<file path="src/rtl/v_pkg.sv">
// Shared definitions for the element-serial vector execute stage:
// element geometry, ALU op encoding and the sequencer FSM state type.
package v_pkg;

  localparam int unsigned XLEN   = 32;  // element width in bits
  localparam int unsigned MAX_VL = 10;  // elements per vector register
  localparam int unsigned IDX_W  = 4;   // ele_index / vl width, 2^IDX_W > MAX_VL

  localparam logic [2:0] VOP_ADD = 3'd0;
  localparam logic [2:0] VOP_SUB = 3'd1;  // vs1 - vs2
  localparam logic [2:0] VOP_AND = 3'd2;
  localparam logic [2:0] VOP_OR  = 3'd3;
  localparam logic [2:0] VOP_XOR = 3'd4;
  localparam logic [2:0] VOP_SLL = 3'd5;
  localparam logic [2:0] VOP_SRL = 3'd6;
  localparam logic [2:0] VOP_SRA = 3'd7;

  typedef enum logic [1:0] {
    StIdle,
    StRead,
    StWrite,
    StFin
  } seq_state_e;

endpackage

</file>
<file path="src/rtl/v_elem_sequencer_if.sv">
// Bus bundle between the vector sequencer and its neighbours: the instruction
// valid/ready handshake, status flags, and the register-file element port.
//   master : the sequencer (drives in_ready, status, rf_* / ele_index / stg_en /
//            v_write / vw_data; receives the instruction and vs1/vs2 read data)
//   slave  : the instruction source plus register file (opposite directions)
interface v_elem_sequencer_if;
  import v_pkg::*;

  // Instruction handshake
  logic             in_valid;
  logic             in_ready;
  logic [4:0]       in_vs1;
  logic [4:0]       in_vs2;
  logic [4:0]       in_vd;
  logic [2:0]       in_op;
  logic [IDX_W-1:0] in_vl;

  // Status
  logic             busy;
  logic             done;

  // Register-file element port
  logic [4:0]       rf_vs1;
  logic [4:0]       rf_vs2;
  logic [4:0]       rf_vd;
  logic [IDX_W-1:0] ele_index;
  logic             stg_en;
  logic             v_write;
  logic [XLEN-1:0]  vw_data;
  logic [XLEN-1:0]  vs1_data;
  logic [XLEN-1:0]  vs2_data;

  modport master (
    input  in_valid, in_vs1, in_vs2, in_vd, in_op, in_vl, vs1_data, vs2_data,
    output in_ready, busy, done, rf_vs1, rf_vs2, rf_vd, ele_index, stg_en, v_write,
           vw_data
  );

  modport slave (
    output in_valid, in_vs1, in_vs2, in_vd, in_op, in_vl, vs1_data, vs2_data,
    input  in_ready, busy, done, rf_vs1, rf_vs2, rf_vd, ele_index, stg_en, v_write,
           vw_data
  );

endinterface

</file>
<file path="src/rtl/v_elem_alu.sv">
// Combinational element ALU.
//   op     : operation select (VOP_* encoding)
//   a, b   : element operands (a = vs1 element, b = vs2 element)
//   result : op(a, b); add/sub wrap, shifts use b[4:0], SRA is arithmetic
module v_elem_alu
  import v_pkg::*;
(
  input  logic [2:0]      op,
  input  logic [XLEN-1:0] a,
  input  logic [XLEN-1:0] b,
  output logic [XLEN-1:0] result
);

  logic [4:0] shamt;
  assign shamt = b[4:0];

  always_comb begin
    result = '0;
    unique case (op)
      VOP_ADD: result = a + b;
      VOP_SUB: result = a - b;
      VOP_AND: result = a & b;
      VOP_OR:  result = a | b;
      VOP_XOR: result = a ^ b;
      VOP_SLL: result = a << shamt;
      VOP_SRL: result = a >> shamt;
      VOP_SRA: result = $unsigned($signed(a) >>> shamt);
      default: result = '0;
    endcase
  end

endmodule

</file>
<file path="src/rtl/v_elem_sequencer.sv">
// Element-serial vector execute stage. Accepts one vector-vector instruction,
// then alternates READ / WRITE cycles per element on the register-file port,
// writing ALU(op, vs1[i], vs2[i]) to vd[i] for i = 0 .. vl_eff-1, then pulses done.
//   clk, rst : clock, synchronous active-high reset
//   bus      : master side of v_elem_sequencer_if (handshake, status, RF port)
module v_elem_sequencer
  import v_pkg::*;
(
  input  logic                  clk,
  input  logic                  rst,
  v_elem_sequencer_if.master    bus
);

  localparam logic [IDX_W-1:0] MaxVl = IDX_W'(MAX_VL);

  seq_state_e       state_q, state_d;
  logic [IDX_W-1:0] idx_q, idx_d;
  logic [IDX_W-1:0] vl_q, vl_d;
  logic [4:0]       vs1_q, vs1_d;
  logic [4:0]       vs2_q, vs2_d;
  logic [4:0]       vd_q, vd_d;
  logic [2:0]       op_q, op_d;
  logic [XLEN-1:0]  alu_result;

  // Read data is registered in the RF, so during WRITE it already holds element idx.
  v_elem_alu u_alu (
    .op     (op_q),
    .a      (bus.vs1_data),
    .b      (bus.vs2_data),
    .result (alu_result)
  );

  always_ff @(posedge clk) begin
    if (rst) begin
      state_q <= StIdle;
      idx_q   <= '0;
      vl_q    <= '0;
      vs1_q   <= '0;
      vs2_q   <= '0;
      vd_q    <= '0;
      op_q    <= '0;
    end else begin
      state_q <= state_d;
      idx_q   <= idx_d;
      vl_q    <= vl_d;
      vs1_q   <= vs1_d;
      vs2_q   <= vs2_d;
      vd_q    <= vd_d;
      op_q    <= op_d;
    end
  end

  always_comb begin
    state_d      = state_q;
    idx_d        = idx_q;
    vl_d         = vl_q;
    vs1_d        = vs1_q;
    vs2_d        = vs2_q;
    vd_d         = vd_q;
    op_d         = op_q;
    bus.in_ready = 1'b0;
    bus.done     = 1'b0;
    bus.stg_en   = 1'b0;
    bus.v_write  = 1'b0;
    bus.vw_data  = '0;

    case (state_q)
      StIdle: begin
        bus.in_ready = 1'b1;
        if (bus.in_valid) begin
          vs1_d   = bus.in_vs1;
          vs2_d   = bus.in_vs2;
          vd_d    = bus.in_vd;
          op_d    = bus.in_op;
          vl_d    = (bus.in_vl > MaxVl) ? MaxVl : bus.in_vl;
          idx_d   = '0;
          state_d = (vl_d == '0) ? StFin : StRead;
        end
      end
      StRead: begin
        bus.stg_en = 1'b1;
        state_d    = StWrite;
      end
      StWrite: begin
        bus.stg_en  = 1'b1;
        bus.v_write = 1'b1;
        bus.vw_data = alu_result;
        if (idx_q + IDX_W'(1) == vl_q) begin
          state_d = StFin;
        end else begin
          idx_d   = idx_q + IDX_W'(1);
          state_d = StRead;
        end
      end
      StFin: begin
        bus.done = 1'b1;
        idx_d    = '0;
        state_d  = StIdle;
      end
      default: state_d = StIdle;
    endcase
  end

  assign bus.busy      = (state_q != StIdle);
  assign bus.ele_index = idx_q;
  assign bus.rf_vs1    = vs1_q;
  assign bus.rf_vs2    = vs2_q;
  assign bus.rf_vd     = vd_q;

endmodule

</file>
<file path="src/flat_wrapper.sv">
// flat-port wrapper written by rule: the top's interface ports become plain ports
module v_elem_sequencer_flat import v_pkg::*;
  (clk, rst, bus_in_valid, bus_in_vs1, bus_in_vs2, bus_in_vd, bus_in_op, bus_in_vl, bus_vs1_data, bus_vs2_data, bus_in_ready, bus_busy, bus_done, bus_rf_vs1, bus_rf_vs2, bus_rf_vd, bus_ele_index, bus_stg_en, bus_v_write, bus_vw_data);
  v_elem_sequencer_if bus_i ();
  input  logic clk;
  input  logic rst;
  input wire logic [$bits(bus_i.in_valid)-1:0] bus_in_valid;
  input wire logic [$bits(bus_i.in_vs1)-1:0] bus_in_vs1;
  input wire logic [$bits(bus_i.in_vs2)-1:0] bus_in_vs2;
  input wire logic [$bits(bus_i.in_vd)-1:0] bus_in_vd;
  input wire logic [$bits(bus_i.in_op)-1:0] bus_in_op;
  input wire logic [$bits(bus_i.in_vl)-1:0] bus_in_vl;
  input wire logic [$bits(bus_i.vs1_data)-1:0] bus_vs1_data;
  input wire logic [$bits(bus_i.vs2_data)-1:0] bus_vs2_data;
  output wire logic [$bits(bus_i.in_ready)-1:0] bus_in_ready;
  output wire logic [$bits(bus_i.busy)-1:0] bus_busy;
  output wire logic [$bits(bus_i.done)-1:0] bus_done;
  output wire logic [$bits(bus_i.rf_vs1)-1:0] bus_rf_vs1;
  output wire logic [$bits(bus_i.rf_vs2)-1:0] bus_rf_vs2;
  output wire logic [$bits(bus_i.rf_vd)-1:0] bus_rf_vd;
  output wire logic [$bits(bus_i.ele_index)-1:0] bus_ele_index;
  output wire logic [$bits(bus_i.stg_en)-1:0] bus_stg_en;
  output wire logic [$bits(bus_i.v_write)-1:0] bus_v_write;
  output wire logic [$bits(bus_i.vw_data)-1:0] bus_vw_data;
  assign bus_i.in_valid = bus_in_valid;
  assign bus_i.in_vs1 = bus_in_vs1;
  assign bus_i.in_vs2 = bus_in_vs2;
  assign bus_i.in_vd = bus_in_vd;
  assign bus_i.in_op = bus_in_op;
  assign bus_i.in_vl = bus_in_vl;
  assign bus_i.vs1_data = bus_vs1_data;
  assign bus_i.vs2_data = bus_vs2_data;
  assign bus_in_ready = bus_i.in_ready;
  assign bus_busy = bus_i.busy;
  assign bus_done = bus_i.done;
  assign bus_rf_vs1 = bus_i.rf_vs1;
  assign bus_rf_vs2 = bus_i.rf_vs2;
  assign bus_rf_vd = bus_i.rf_vd;
  assign bus_ele_index = bus_i.ele_index;
  assign bus_stg_en = bus_i.stg_en;
  assign bus_v_write = bus_i.v_write;
  assign bus_vw_data = bus_i.vw_data;
  v_elem_sequencer u_core (.clk(clk), .rst(rst), .bus(bus_i));
endmodule
</file>
<file path="config.mk">
export PLATFORM = asap7
export DESIGN_NAME = v_elem_sequencer_flat
export DESIGN_NICKNAME = d
export VERILOG_FILES = /design/src/rtl/v_pkg.sv /design/src/rtl/v_elem_sequencer_if.sv /design/src/rtl/v_elem_alu.sv /design/src/rtl/v_elem_sequencer.sv /design/src/flat_wrapper.sv
export SDC_FILE = /design/constraint.sdc
export NUM_CORES = 1
export LEC_CHECK = 0
export CAP_MARGIN = 15
export CORE_UTILIZATION = 54
export CORNER = BC
export DETAILED_ROUTE_END_ITERATION = 8
export DONT_BUFFER_PORTS = 1
export HOLD_SLACK_MARGIN = 8.0
export MAX_ROUTING_LAYER = M5
export PLACE_DENSITY_LB_ADDON = 0.15
export SYNTH_ARGS = -nofsm -noshare
export SYNTH_HDL_FRONTEND = slang
export SYNTH_SLANG_ARGS = --single-unit
export TNS_END_PERCENT = 50
</file>
<file path="constraint.sdc">
# times in ps, capacitances in fF
create_clock -name clk -period 630 [get_ports clk]
set_input_delay 94.5 -clock clk [delete_from_list [all_inputs] [get_ports clk]]
set_output_delay 94.5 -clock clk [all_outputs]
set_load 2 [all_outputs]
</file>
[Word level (Yosys, flattened, before mapping)]
Cells that the tools add are included.
Operators by class
  eq/ne operators: 13
  muxes and demuxes: 14
  shift-type cells: 3
  reductions and logical operators: 8
  magnitude comparators: 1
  bitwise logic cells: 3
  $add $sub $neg: 3
Operators with widths (count)
  case mux 32 bit (8 select lines): 1
  adder 32 bit: 1
  bitwise AND 32 bit: 1
  two-way mux 32 bit: 1
  OR 32 bit: 1
  left shift 32 x 5 -> 32 bit: 1
  right shift 32 x 5 -> 32 bit: 1
  >>> shifter 32 x 5 -> 32 bit: 1
  subtractor 32 bit: 1
  XOR 32 bit: 1
  equality test 3 bit (second input constant): 4
  two-way mux 4 bit: 3
  case mux 4 bit (3 select lines): 1
  case mux 2 bit (4 select lines): 1
  equality test 3 x 2 -> 1 bit (second input constant): 2
  two-way mux 2 bit: 3
  adder 4 x 1 -> 4 bit (second input constant): 1
  equality test 2 bit (second input constant): 2
  equality test 4 bit: 1
  > comparator 4 bit (second input constant): 1
  zero test 4 bit: 1
  two-way mux 1 bit: 4
  inequality test 2 bit (second input constant): 2
  equality test 3 x 1 -> 1 bit (second input constant): 1
  8 further kinds: 8
Word-level totals
  logic and storage cells: 52
  output and inout bits: 56
  register bits: 28

[Depth between registers and ports, before layout]
Gate-level depths: netlist (run 1).
  word-level depth: 6
  gate-level depth with buffers: 17
  gate-level depth less buffers: 13

[Hierarchy]
From an unflattened synthesis (run 1), not the netlist that was laid out.
Second synthesis, totals
  cells, all modules: 1450
  area total of the unflattened synthesis: 153.571 um2
By module, submodules not included
  v_elem_alu: instances 1, area each 129.412 um2, cells an instance 1249
  v_elem_sequencer: instances 1, area each 24.159 um2, cells an instance 201

[Worst setup path after synthesis (run 1)]
Ideal clock, no wire load.
  kind: input-to-output
  start point: in bus_vs2_data[1]
  end point: out bus_vw_data[20]
  path slack: 95.6 ps
  stages: 16
  data arrival time: 439.9 ps
  cells stage by stage: BUFx2 -> INVx1 -> BUFx2 -> BUFx2 -> BUFx2 -> XNOR2x2 -> FAx1 -> OR2x2 -> AO221x1 -> OA211x2 -> OA222x2 -> AND2x2 -> OR3x1 -> OA211x2 -> XNOR2x2 -> AO32x1
Between the ends
  longest elaborated chain between the ends: 3
  elaborated cells on any way between the ends: 7
  classes of those cells: add/sub: 2; shift: 3; mux: 2
Ends and longest elaborated chain
  from (decl): line flat_wrapper.sv:14  | input wire logic [$bits(bus_i.vs2_data)-1:0] bus_vs2_data;
  subtractor 32 bit (tied with other cells): line v_elem_alu.sv:21  | VOP_SUB: result = a - b;
  case mux 32 bit (8 select lines) *: line v_elem_alu.sv:19  | unique case (op)
  two-way mux 32 bit *: line v_elem_sequencer.sv:67  | case (state_q)
  to (decl): line flat_wrapper.sv:24  | output wire logic [$bits(bus_i.vw_data)-1:0] bus_vw_data;
Every way passes the cells marked *; elsewhere a longest branch is shown, timed or not.

[Worst setup path after layout (run 1)]
  start point: in bus_vs2_data[2]
  end point: out bus_vw_data[29]
The elaborated chain is that of the path after synthesis.

==> results by group, run 1 <==
Run status
  • Outcome: completed

Timing
  • Final number of setup-violating endpoints: 0
  • Max Fclk: 1730 MHz
  • Max transition margin: 48.4%
  • RSZ-0062 raised after global routing: false
  • Hold Violations, Final: 0
  • Hold_ws: 45.2 ps
  • Setup tns final: 0 ps
  • Max-slew violations: 0
  • Clock Skew: 1.99 ps
  • Least-Margin Pin Slew: 165 ps
  • Minimum clock period: 579 ps
  • Period utilization: 92.0%

Critical path
  • Worst path cell trace: OR3x1 > OR4x1 > OA21x2 > XNOR2x1 > OA211x2 > OR4x1 > AO32x1 > AO21x1 > AO221x1 > XOR2x2 > AO21x2
  • CP endpoint kind: output port
  • Kind of critical path: in -> out
  • Worst stage delay on the critical path: 62 ps
  • Max FO, Critical Path: 82
  • Most frequent CP cell: OR4x1
  • R2R depth: 10
  • Crit start category: primary input
  • Slowest CP cell: OR4x1
  • CP arrival: 485 ps
  • Worst EP required: 536 ps

Detailed routing
  • Routed WL per cell: 3.35 um
  • First-pass DRT Iterations: 5
  • # DRC: 0
  • Total Wirelength: 4.91 mm
  • DR vias: 13.9k
  • Drt initial violations: 463
  • Post-DRT Antenna Nets: 0
  • Vias per cell: 9.49

Die
  • # IOs: 145
  • Initial Utilization: 54.9%
  • Die Wd: 19.0 um
  • Die Y: 19.0 um
  • Die footprint: 359 sq um
  • Cell Rows: 62
  • Core area: 283 sq um

Global route
  • First-pass GRT wire length: 7.11 mm
  • Vias in the first global route: 12.0k
  • GR Util All Layers: 20.6%
  • Remaining global-route overflow: 0
  • Largest net degree at the start of global routing: 104

Yosys
  • Distinct cells, synth: 44
  • Syn Inst Count: 1464
  • Syn_nets: 1554
  • Share of the synthesized area in the top cell type: 9.86%
  • Xor/xnor cell area share of the yosys netlist: 12.4%
  • #FFs+latches synth: 28
  • Synth Flop Type: DFFHQNx1
  • Ys async rst share: 0%
  • Largest family of logic cells by synthesized area: compound AO/OA/AOI/OAI gates
  • Mapped cell area: 155 sq um
  • Simple-Gate Fraction of Synth Area: 29.3%
  • Synth area leaders: AO21x1, XNOR2x2, OA211x2, BUFx2, AND2x2
  • Adder-cell share of the synthesized area: 4.10%
  • Yosys warns: 1
  • Sequential fraction of the synthesis area: 5.26%
  • Syn Area/Cell: 0.106 sq um
  • Compound-cell area share of the yosys netlist: 39.6%
  • Area leader, netlist: AO21x1

CTS
  • Worst-path clk slew: 22 ps
  • Postcts setup bufs: 0
  • PostCTS Resize Cnt: 0
  • CTS sink count: 28
  • Worst-skew pair later-pin latency: 42 ps
  • CTS buffer count: 3
  • CTS tree: built
  • # hold bufs at CTS: 0
  • CTS H-tree depth: 1
  • Root Buffer: BUFx4
  • Clock tree buffer depth: 2

Power
  • Pwr dens: 3910 mW/mm^2
  • Leakage power: 105 nW
  • Int Pwr: 0.336 mW
  • Combinational share of power: 81.3%
  • Part of the power in the clock network: 5.8%
  • Peak supply drop: 0.00150 V
  • Part of the power in registers: 13.0%
  • Sw Ratio: 42.6%
  • Net Sw Power: 0.250 mW

Place
  • Placed instance area: 150 sq um
  • Detailed Place HPWL: 3.81 mm
  • Gp weighted congestion: 0.748
  • Port bufs: 0

Layout
  • Share of layout cells above drive strength 1: 43.6%
  • Synthesis-to-layout area growth: -3.34%
  • N_diodes: 0
  • Post-route cell area: 150 sq um
  • Post-layout net count: 1434

Run
  • Max-capacitance violation count: 0

Hold path
  • HP Class: in -> reg
  • Hold depth: 1
-- critical path: cells and delay by family --
kind                      cells  cell delay (ps)
AOI/OAI and AO/OA             6              151
xor gates and xnor gates      2               51
and+or+nand+nor               3              149
-- sequential cells by signal (all words and copies together), names as in the netlist --
register / flops
u_core.bus.rf_vd: 5
u_core.bus.rf_vs1: 5
u_core.bus.rf_vs2: 5
u_core.bus.ele_index: 4
u_core.vl_q: 4
u_core.op_q: 3
u_core.state_q: 2
-- power by group through the flow --
| stage | clock network [mW] | registers (mW) | logic [mW] |
|---|---|---|---|
| 5_1_grt | 0.0361 | 0.0763 | 0.489 |
| 2_1_floorplan | 0 | 0.0776 | 0.459 |
| 3_3_place_gp | 0 | 0.0786 | 0.468 |
| 3_5_place_dp | 0 | 0.0786 | 0.469 |
| 4_1_cts | 0.0346 | 0.0760 | 0.470 |
| 6_report | 0.0339 | 0.0760 | 0.477 |
-- cell usage after synthesis (11+ instances only) --
cell type and n:
AND2x2 110, AND3x1 24, AND4x1 16, AO21x1 175
AO221x1 26, AO32x1 13, AOI211x1 11, AOI21x1 32
AOI22x1 14, BUFx2 132, DFFHQNx1 28, INVx1 89
MAJx2 47, NAND2x1 82, NOR2x1 86, OA211x2 93
OA21x2 87, OAI21x1 30, OAI22x1 11, OR2x2 67
OR3x1 59, OR4x1 34, XNOR2x2 80, XOR2x2 39
-- stage by stage --
stage               utilization, %  std cells  worst slack [ps]  total power, mW
floorplan                        -       1464              95.6            0.537
global placement              52.9       1463              93.8            0.547
detailed placement            52.9       1463              89.2            0.548
CTS                           53.1       1467              91.0            0.581
global route                  53.1       1467              52.8            0.601
finish                        53.1       1467              50.7            0.586
-- layout make-up --
type / instances / area (sq um)
Inverter: 89 / 3.89
Multi-Input combinational cell: 1206 / 133
Timing Repair Buffer: 16 / 1.40
Clock inverter: 1 / 0.0729
Fill cell: 1685 / 133
Clock buffer: 3 / 0.306
Tap cell: 124 / 3.62
Sequential cell: 28 / 8.16
-- metal layers --
layer	up-vias	wire length, um	GRT usage, %
M1	5002	-	-
M2	7533	1680	35.9
M3	1262	2280	31.3
M4	132	758	5.62
M5	0	195	3.96
M6	0	0	-
M7	-	0	-
-- cell families after synthesis --
group / count (synthesis)
and+or+nand+nor: 499
buffers and inverters: 230
adders and majority gates: 48
xor gates and xnor gates: 120
AOI/OAI and AO/OA: 539
DFF: 28
-- cells in the final DEF, fill, tap and decap left out, types with 2 or more instances in the layout --
| cell | instances |
|---|---|
| XOR2x2 | 39 |
| NAND3x1 | 5 |
| OA21x2 | 87 |
| AO211x2 | 3 |
| OR4x1 | 34 |
| OR3x1 | 59 |
| OAI21x1 | 30 |
| AO32x1 | 13 |
| AND2x2 | 110 |
| OA211x2 | 93 |
| OR5x1 | 5 |
| OR2x2 | 67 |
| AO222x2 | 2 |
| XNOR2x2 | 80 |
| BUFx4 | 3 |
| OA22x2 | 10 |
| NOR3x1 | 8 |
| AO21x1 | 175 |
| AOI211x1 | 11 |
| BUFx3 | 16 |
| AO22x1 | 4 |
| DFFHQNx1 | 28 |
| OA33x2 | 10 |
| AOI21x1 | 32 |
| NOR2x1 | 86 |
| AOI22x1 | 14 |
| OAI22x1 | 11 |
| INVx1 | 89 |
| OA31x2 | 8 |
| AO221x1 | 26 |
| NAND2x1 | 82 |
| AND3x1 | 24 |
| MAJx2 | 47 |
| AND5x1 | 3 |
| AO31x2 | 6 |
| AND4x1 | 16 |
-- worst paths after layout --
| kind | slack, ps | startpoint | endpoint |
|---|---|---|---|
| setup reg to reg | 299 | u_core.state_q[1] | u_core.bus.ele_index[2] |
| hold reg to reg | 56 | u_core.bus.ele_index[3] | u_core.bus.ele_index[3] |
| hold / removal | 45 | rst | u_core.bus.ele_index[1] |
| setup / recovery | 51 | bus_vs2_data[2] | bus_vw_data[29] |
Note: power is estimated with default switching activity, not from simulation.
==> run 2: changes to the inputs <==
RECOVER_POWER = 100   (was not set)
==> run 2 against run 1 <==
Compared with the run above:
- clock power hardly changed
- die area is the same
- routed wire length about the same
- global-route usage did not move
- register-to-register slack barely moved
- via count up 0.40%
- largest power group unchanged
- utilization is essentially flat
- setup slack gained 1.5 ps
- combinational power is essentially flat
- highest routed layer unchanged
- critical path type unchanged
- hold slack got worse by 0.13 ps
==> results by group, run 2 (synthesis gave the netlist of run 1 again) <==
CTS
  • Postcts setup bufs: 0
  • CTS sink count: 28
  • CTS buffer count: 3
  • Worst-path clk slew: 22 ps
  • Worst-skew pair later-pin latency: 42 ps
  • CTS tree: built
  • Clock tree buffer depth: 2
  • Root Buffer: BUFx4
  • CTS H-tree depth: 1
  • PostCTS Resize Cnt: 0
  • # hold bufs at CTS: 0

Die
  • Initial Utilization: 54.9%
  • Die Wd: 19.0 um
  • Die footprint: 359 sq um
  • Cell Rows: 62
  • Die Y: 19.0 um
  • # IOs: 145
  • Core area: 283 sq um

Detailed routing
  • First-pass DRT Iterations: 4
  • Post-DRT Antenna Nets: 0
  • WL M2: 1.66 mm
  • Vias per cell: 9.53
  • DR vias: 14.0k
  • Total Wirelength: 4.91 mm
  • Drt initial violations: 432
  • WL M4: 771 um
  • Routed WL per cell: 3.35 um
  • # DRC: 0
  • Routed M3 length: 2.29 mm

Place
  • Port bufs: 0
  • Inst Count DP: 1463
  • Detailed Place HPWL: 3.81 mm
  • Gp weighted congestion: 0.748

Global route
  • Remaining global-route overflow: 0
  • Largest net degree at the start of global routing: 104
  • GR Util All Layers: 20.6%
  • First-pass GRT wire length: 7.11 mm
  • Vias in the first global route: 12.0k

Hold path
  • Hold depth: 1
  • WHS Endpoint: u_core.bus.ele_index[1]
  • Hold Path Origin: rst
  • HP Class: in -> reg

Timing
  • Final number of setup-violating endpoints: 0
  • Max-slew violations: 0
  • Least-Margin Pin Slew: 165 ps
  • Max transition margin: 48.6%
  • Setup tns final: 0 ps
  • Clock Skew: 2.48 ps
  • Period utilization: 91.7%
  • RSZ-0062 raised after global routing: false
  • Max Fclk: 1730 MHz
  • Hold Violations, Final: 0
  • Minimum clock period: 578 ps

Layout
  • Fin cells: 1467
  • Commonest non-fill, non-tap cell in the layout: AO21x1
  • Most frequent cells in the layout: AO21x1, AND2x2, OA211x2
  • Post-layout net count: 1434
  • Utilization after layout: 53.0%
  • N_diodes: 0
  • Share of layout cells above drive strength 1: 43.6%
  • Synthesis-to-layout area growth: -3.38%

Power
  • Leakage power: 105 nW
  • Peak supply drop: 0.00149 V
  • Pwr dens: 3900 mW/mm^2

Critical path
  • Reg2reg start: u_core.state_q[1]
  • Reg2reg setup slack: 298 ps
  • R2R Path End: u_core.bus.ele_index[2]
  • CP endpoint kind: output port
  • Max FO, Critical Path: 82
  • Crit start category: primary input
  • Kind of critical path: in -> out
  • R2R depth: 10
  • CP arrival: 483 ps
  • Worst EP required: 536 ps

Run
  • Max-capacitance violation count: 0

Run status
  • Outcome: completed
## run 2: changes by cell type in the layout (fill, tap and decap cells not counted)
cell,delta
BUFx2,+4
BUFx3,-4
## run 2: how the worst max path moves through the flow
stage / from / to / slack [ps] / cells after the start
global route: bus_vs2_data[2] / bus_vw_data[29] / 53 / 11
detailed placement: bus_vs2_data[0] / bus_vw_data[29] / 89 / 11
global placement: bus_vs2_data[2] / bus_vw_data[29] / 94 / 11
floorplan: bus_vs2_data[1] / bus_vw_data[20] / 96 / 16
finish: bus_vs2_data[2] / bus_vw_data[29] / 52 / 11
CTS: bus_vs2_data[0] / bus_vw_data[29] / 91 / 11
## run 2: worst max-delay path, stage by stage
cell	delay, ps
OR3x1	58
OR4x1	61
OA21x2	30
XNOR2x1	26
OA211x2	36
OR4x1	29
AO32x1	26
AO21x1	18
AO221x1	23
XOR2x2	25
AO21x2	17
## run 2: through the flow
step	hold WS [ps]	power, mW	cell area, sq um	setup slack, ps
finish	45.1	0.585	150	52.2
global route	44.0	0.601	150	52.8
CTS	44.5	0.581	150	91.0
detailed placement	55.5	0.548	150	89.2
global placement	54.9	0.547	150	93.8
floorplan	52.9	0.537	155	95.6
## run 2: report_power, final
group          leakage, nW  switching, mW  internal, mW
clock network        0.277         0.0213        0.0125
registers             4.53        0.00296        0.0730
logic                 99.8          0.225         0.250
total                  105          0.249         0.336
## run 2: metal layers
| metal | share of wire [%] | GRT usage, % | vias to the layer above |
|---|---|---|---|
| M1 | - | - | 5002 |
| M2 | 34 | 35.9 | 7612 |
| M3 | 47 | 31.3 | 1248 |
| M4 | 16 | 5.62 | 123 |
| M5 | 4.0 | 3.96 | 0 |
| M6 | 0 | - | 0 |
| M7 | 0 | - | - |
## run 2: layout make-up
cell class,instances,area [sq um]
clock buffer,3,0.306
clock inverter,1,0.0729
fill,1681,133
inverter,89,3.89
multi-input combinational,1206,133
sequential,28,8.16
tap,124,3.62
timing repair buffer,16,1.34
==> run 3: changes to the inputs <==
--- a/config.mk
+++ b/config.mk
@@ -9,4 +9,5 @@
 export CORE_UTILIZATION = 54
 export CORNER = BC
+export CTS_BUF_LIST = BUFx4_ASAP7_75t_R BUFx8_ASAP7_75t_R
 export DETAILED_ROUTE_END_ITERATION = 8
 export DONT_BUFFER_PORTS = 1
==> constraint.sdc (replaced) <==
# times in ps, capacitances in fF
create_clock -name clk -period 630 [get_ports clk]
set_input_delay 0 -clock clk [delete_from_list [all_inputs] [get_ports clk]]
set_output_delay 0 -clock clk [all_outputs]
set_load 2 [all_outputs]
==> run 3 against run 2 <==
Compared with the run above:
- setup slack better by 28 ps
- hold slack worse by 34 ps
- highest routed layer unchanged
- global-route usage increased by 0.52 points
- clock power increased by 19%
- sequential cell count is the same
- critical endpoint is now bus_vw_data[20]
- routed wire length rose by 3.5%
- critical path depth rose by 4
- sequential power is 1% higher
- via count grew 4.3%
==> results by group, run 3 (synthesis gave the netlist of run 1 again) <==
Die
  • Die footprint: 359 sq um
  • Cell Rows: 62
  • Die Wd: 19.0 um
  • Core area: 283 sq um
  • # IOs: 145
  • Die Y: 19.0 um
  • Initial Utilization: 54.9%

Global route
  • Vias in the first global route: 12.2k
  • Largest net degree at the start of global routing: 104
  • First-pass GRT wire length: 7.30 mm
  • GR Util All Layers: 21.1%
  • Remaining global-route overflow: 0

Critical path
  • Worst EP required: 630 ps
  • Kind of cell adding the most delay to the critical path: compound AO/OA/AOI/OAI gates
  • Slowest CP cell: BUFx2
  • Max FO, Critical Path: 42
  • Kind of critical path: reg -> out
  • Worst path cell trace: BUFx2 > INVx1 > BUFx2 > AO21x1 > XNOR2x2 > FAx1 > OR2x2 > AO221x1 > OA211x2 > OA222x2 > AND2x2 > OR3x1 > OA211x2 > XNOR2x2 > AO32x1
  • CP endpoint kind: output port
  • CP arrival: 550 ps
  • Crit path buffers/inverters: 3
  • Crit start category: flop
  • Worst stage delay on the critical path: 59 ps

Detailed routing
  • WL M2: 1.74 mm
  • Routed M3 length: 2.41 mm
  • Total Wirelength: 5.08 mm
  • DR vias: 14.6k
  • Vias per cell: 9.35
  • Drt initial violations: 413
  • WL M4: 751 um
  • First-pass DRT Iterations: 4
  • Post-DRT Antenna Nets: 0
  • # DRC: 0
  • Routed WL per cell: 3.26 um

Timing
  • Clock Skew: 4.77 ps
  • Minimum clock period: 550 ps
  • Max transition margin: 35.1%
  • Final setup margin: 79.9 ps
  • Hold Violations, Final: 0
  • Max-slew violations: 0
  • Max Fclk: 1820 MHz
  • Setup tns final: 0 ps
  • Final number of setup-violating endpoints: 0
  • RSZ-0062 raised after global routing: false
  • Period utilization: 87.3%
  • Least-Margin Pin Slew: 208 ps

CTS
  • Clock tree buffer depth: 2
  • PostCTS Resize Cnt: 0
  • CTS H-tree depth: 1
  • CTS buffer count: 3
  • # hold bufs at CTS: 101
  • Worst-skew pair later-pin latency: 44 ps
  • Postcts setup bufs: 0
  • Root Buffer: BUFx4
  • Worst-path clk slew: 25 ps
  • CTS sink count: 28
  • CTS tree: built

Place
  • Detailed Place HPWL: 3.80 mm
  • Placed instance area: 149 sq um
  • Port bufs: 0
  • Gp weighted congestion: 0.754
  • Inst Count DP: 1455
  • Pre-CTS setup slack: 195 ps

Layout
  • Post-layout net count: 1527
  • Post-route cell area: 157 sq um
  • Synthesis-to-layout area growth: 0.977%
  • N_diodes: 0
  • Commonest non-fill, non-tap cell in the layout: AO21x1
  • Fin cells: 1560
  • Share of layout cells above drive strength 1: 47.1%
  • Most frequent cells in the layout: AO21x1, AND2x2, BUFx2

Power
  • Peak supply drop: 0.00128 V
  • Pwr Total: 0.608 mW
  • Leakage power: 109 nW
  • Pwr dens: 3880 mW/mm^2

Run status
  • Outcome: completed

Hold path
  • HP Class: in -> reg

Run
  • Max-capacitance violation count: 0
[run 3: cell count changes in the layout (fill, tap and decap cells not counted), sizes merged]
cell | previous run | this run
BUF | 19 | 113
INV | 90 | 89
[run 3: tightest hold or removal path, stage by stage]
cell and delay [ps]:
BUFx2 11, BUFx2 12, BUFx2 12, OA211x2 21, BUFx2 13
[run 3: power by group]
group | switching [mW] | internal [mW]
sequential | 0.00370 | 0.0730
combinational | 0.230 | 0.261
clock | 0.0215 | 0.0187
total | 0.255 | 0.352
[run 3: per-stage QoR]
stage / utilization [%] / hold slack [ps]
3_3_place_gp: 52.7 / -3.04
3_5_place_dp: 52.7 / -2.78
4_1_cts: 55.5 / 10.6
6_report: 55.4 / 11.5
5_1_grt: 55.4 / 12.9
2_1_floorplan: - / -3.68
[run 3: worst paths after layout]
path / start / endpoint / slack, ps / cells after the start
hold / removal: bus_in_vs1[1] / u_core.bus.rf_vs1[1] / 12 / 5
setup reg to reg: u_core.state_q[1] / u_core.bus.ele_index[2] / 236 / 12
hold reg to reg: u_core.bus.ele_index[0] / u_core.bus.ele_index[0] / 61 / 1
setup / recovery: u_core.op_q[0] / bus_vw_data[20] / 80 / 15
[run 3: final cells by class]
class                           count  area, sq um
Multi-Input combinational cell   1206          133
Inverter                           89         3.89
Tap cell                          124         3.62
Clock buffer                        4        0.481
Sequential cell                    28         8.16
Fill cell                        1563          126
Timing Repair Buffer              109         8.02
[run 3: layer usage]
layer | share of wire [%] | track usage, %
M2 | 34 | 37.1
M3 | 47 | 32.9
M4 | 15 | 5.05
M5 | 3.5 | 3.39
M6 | 0 | -
M7 | 0 | -
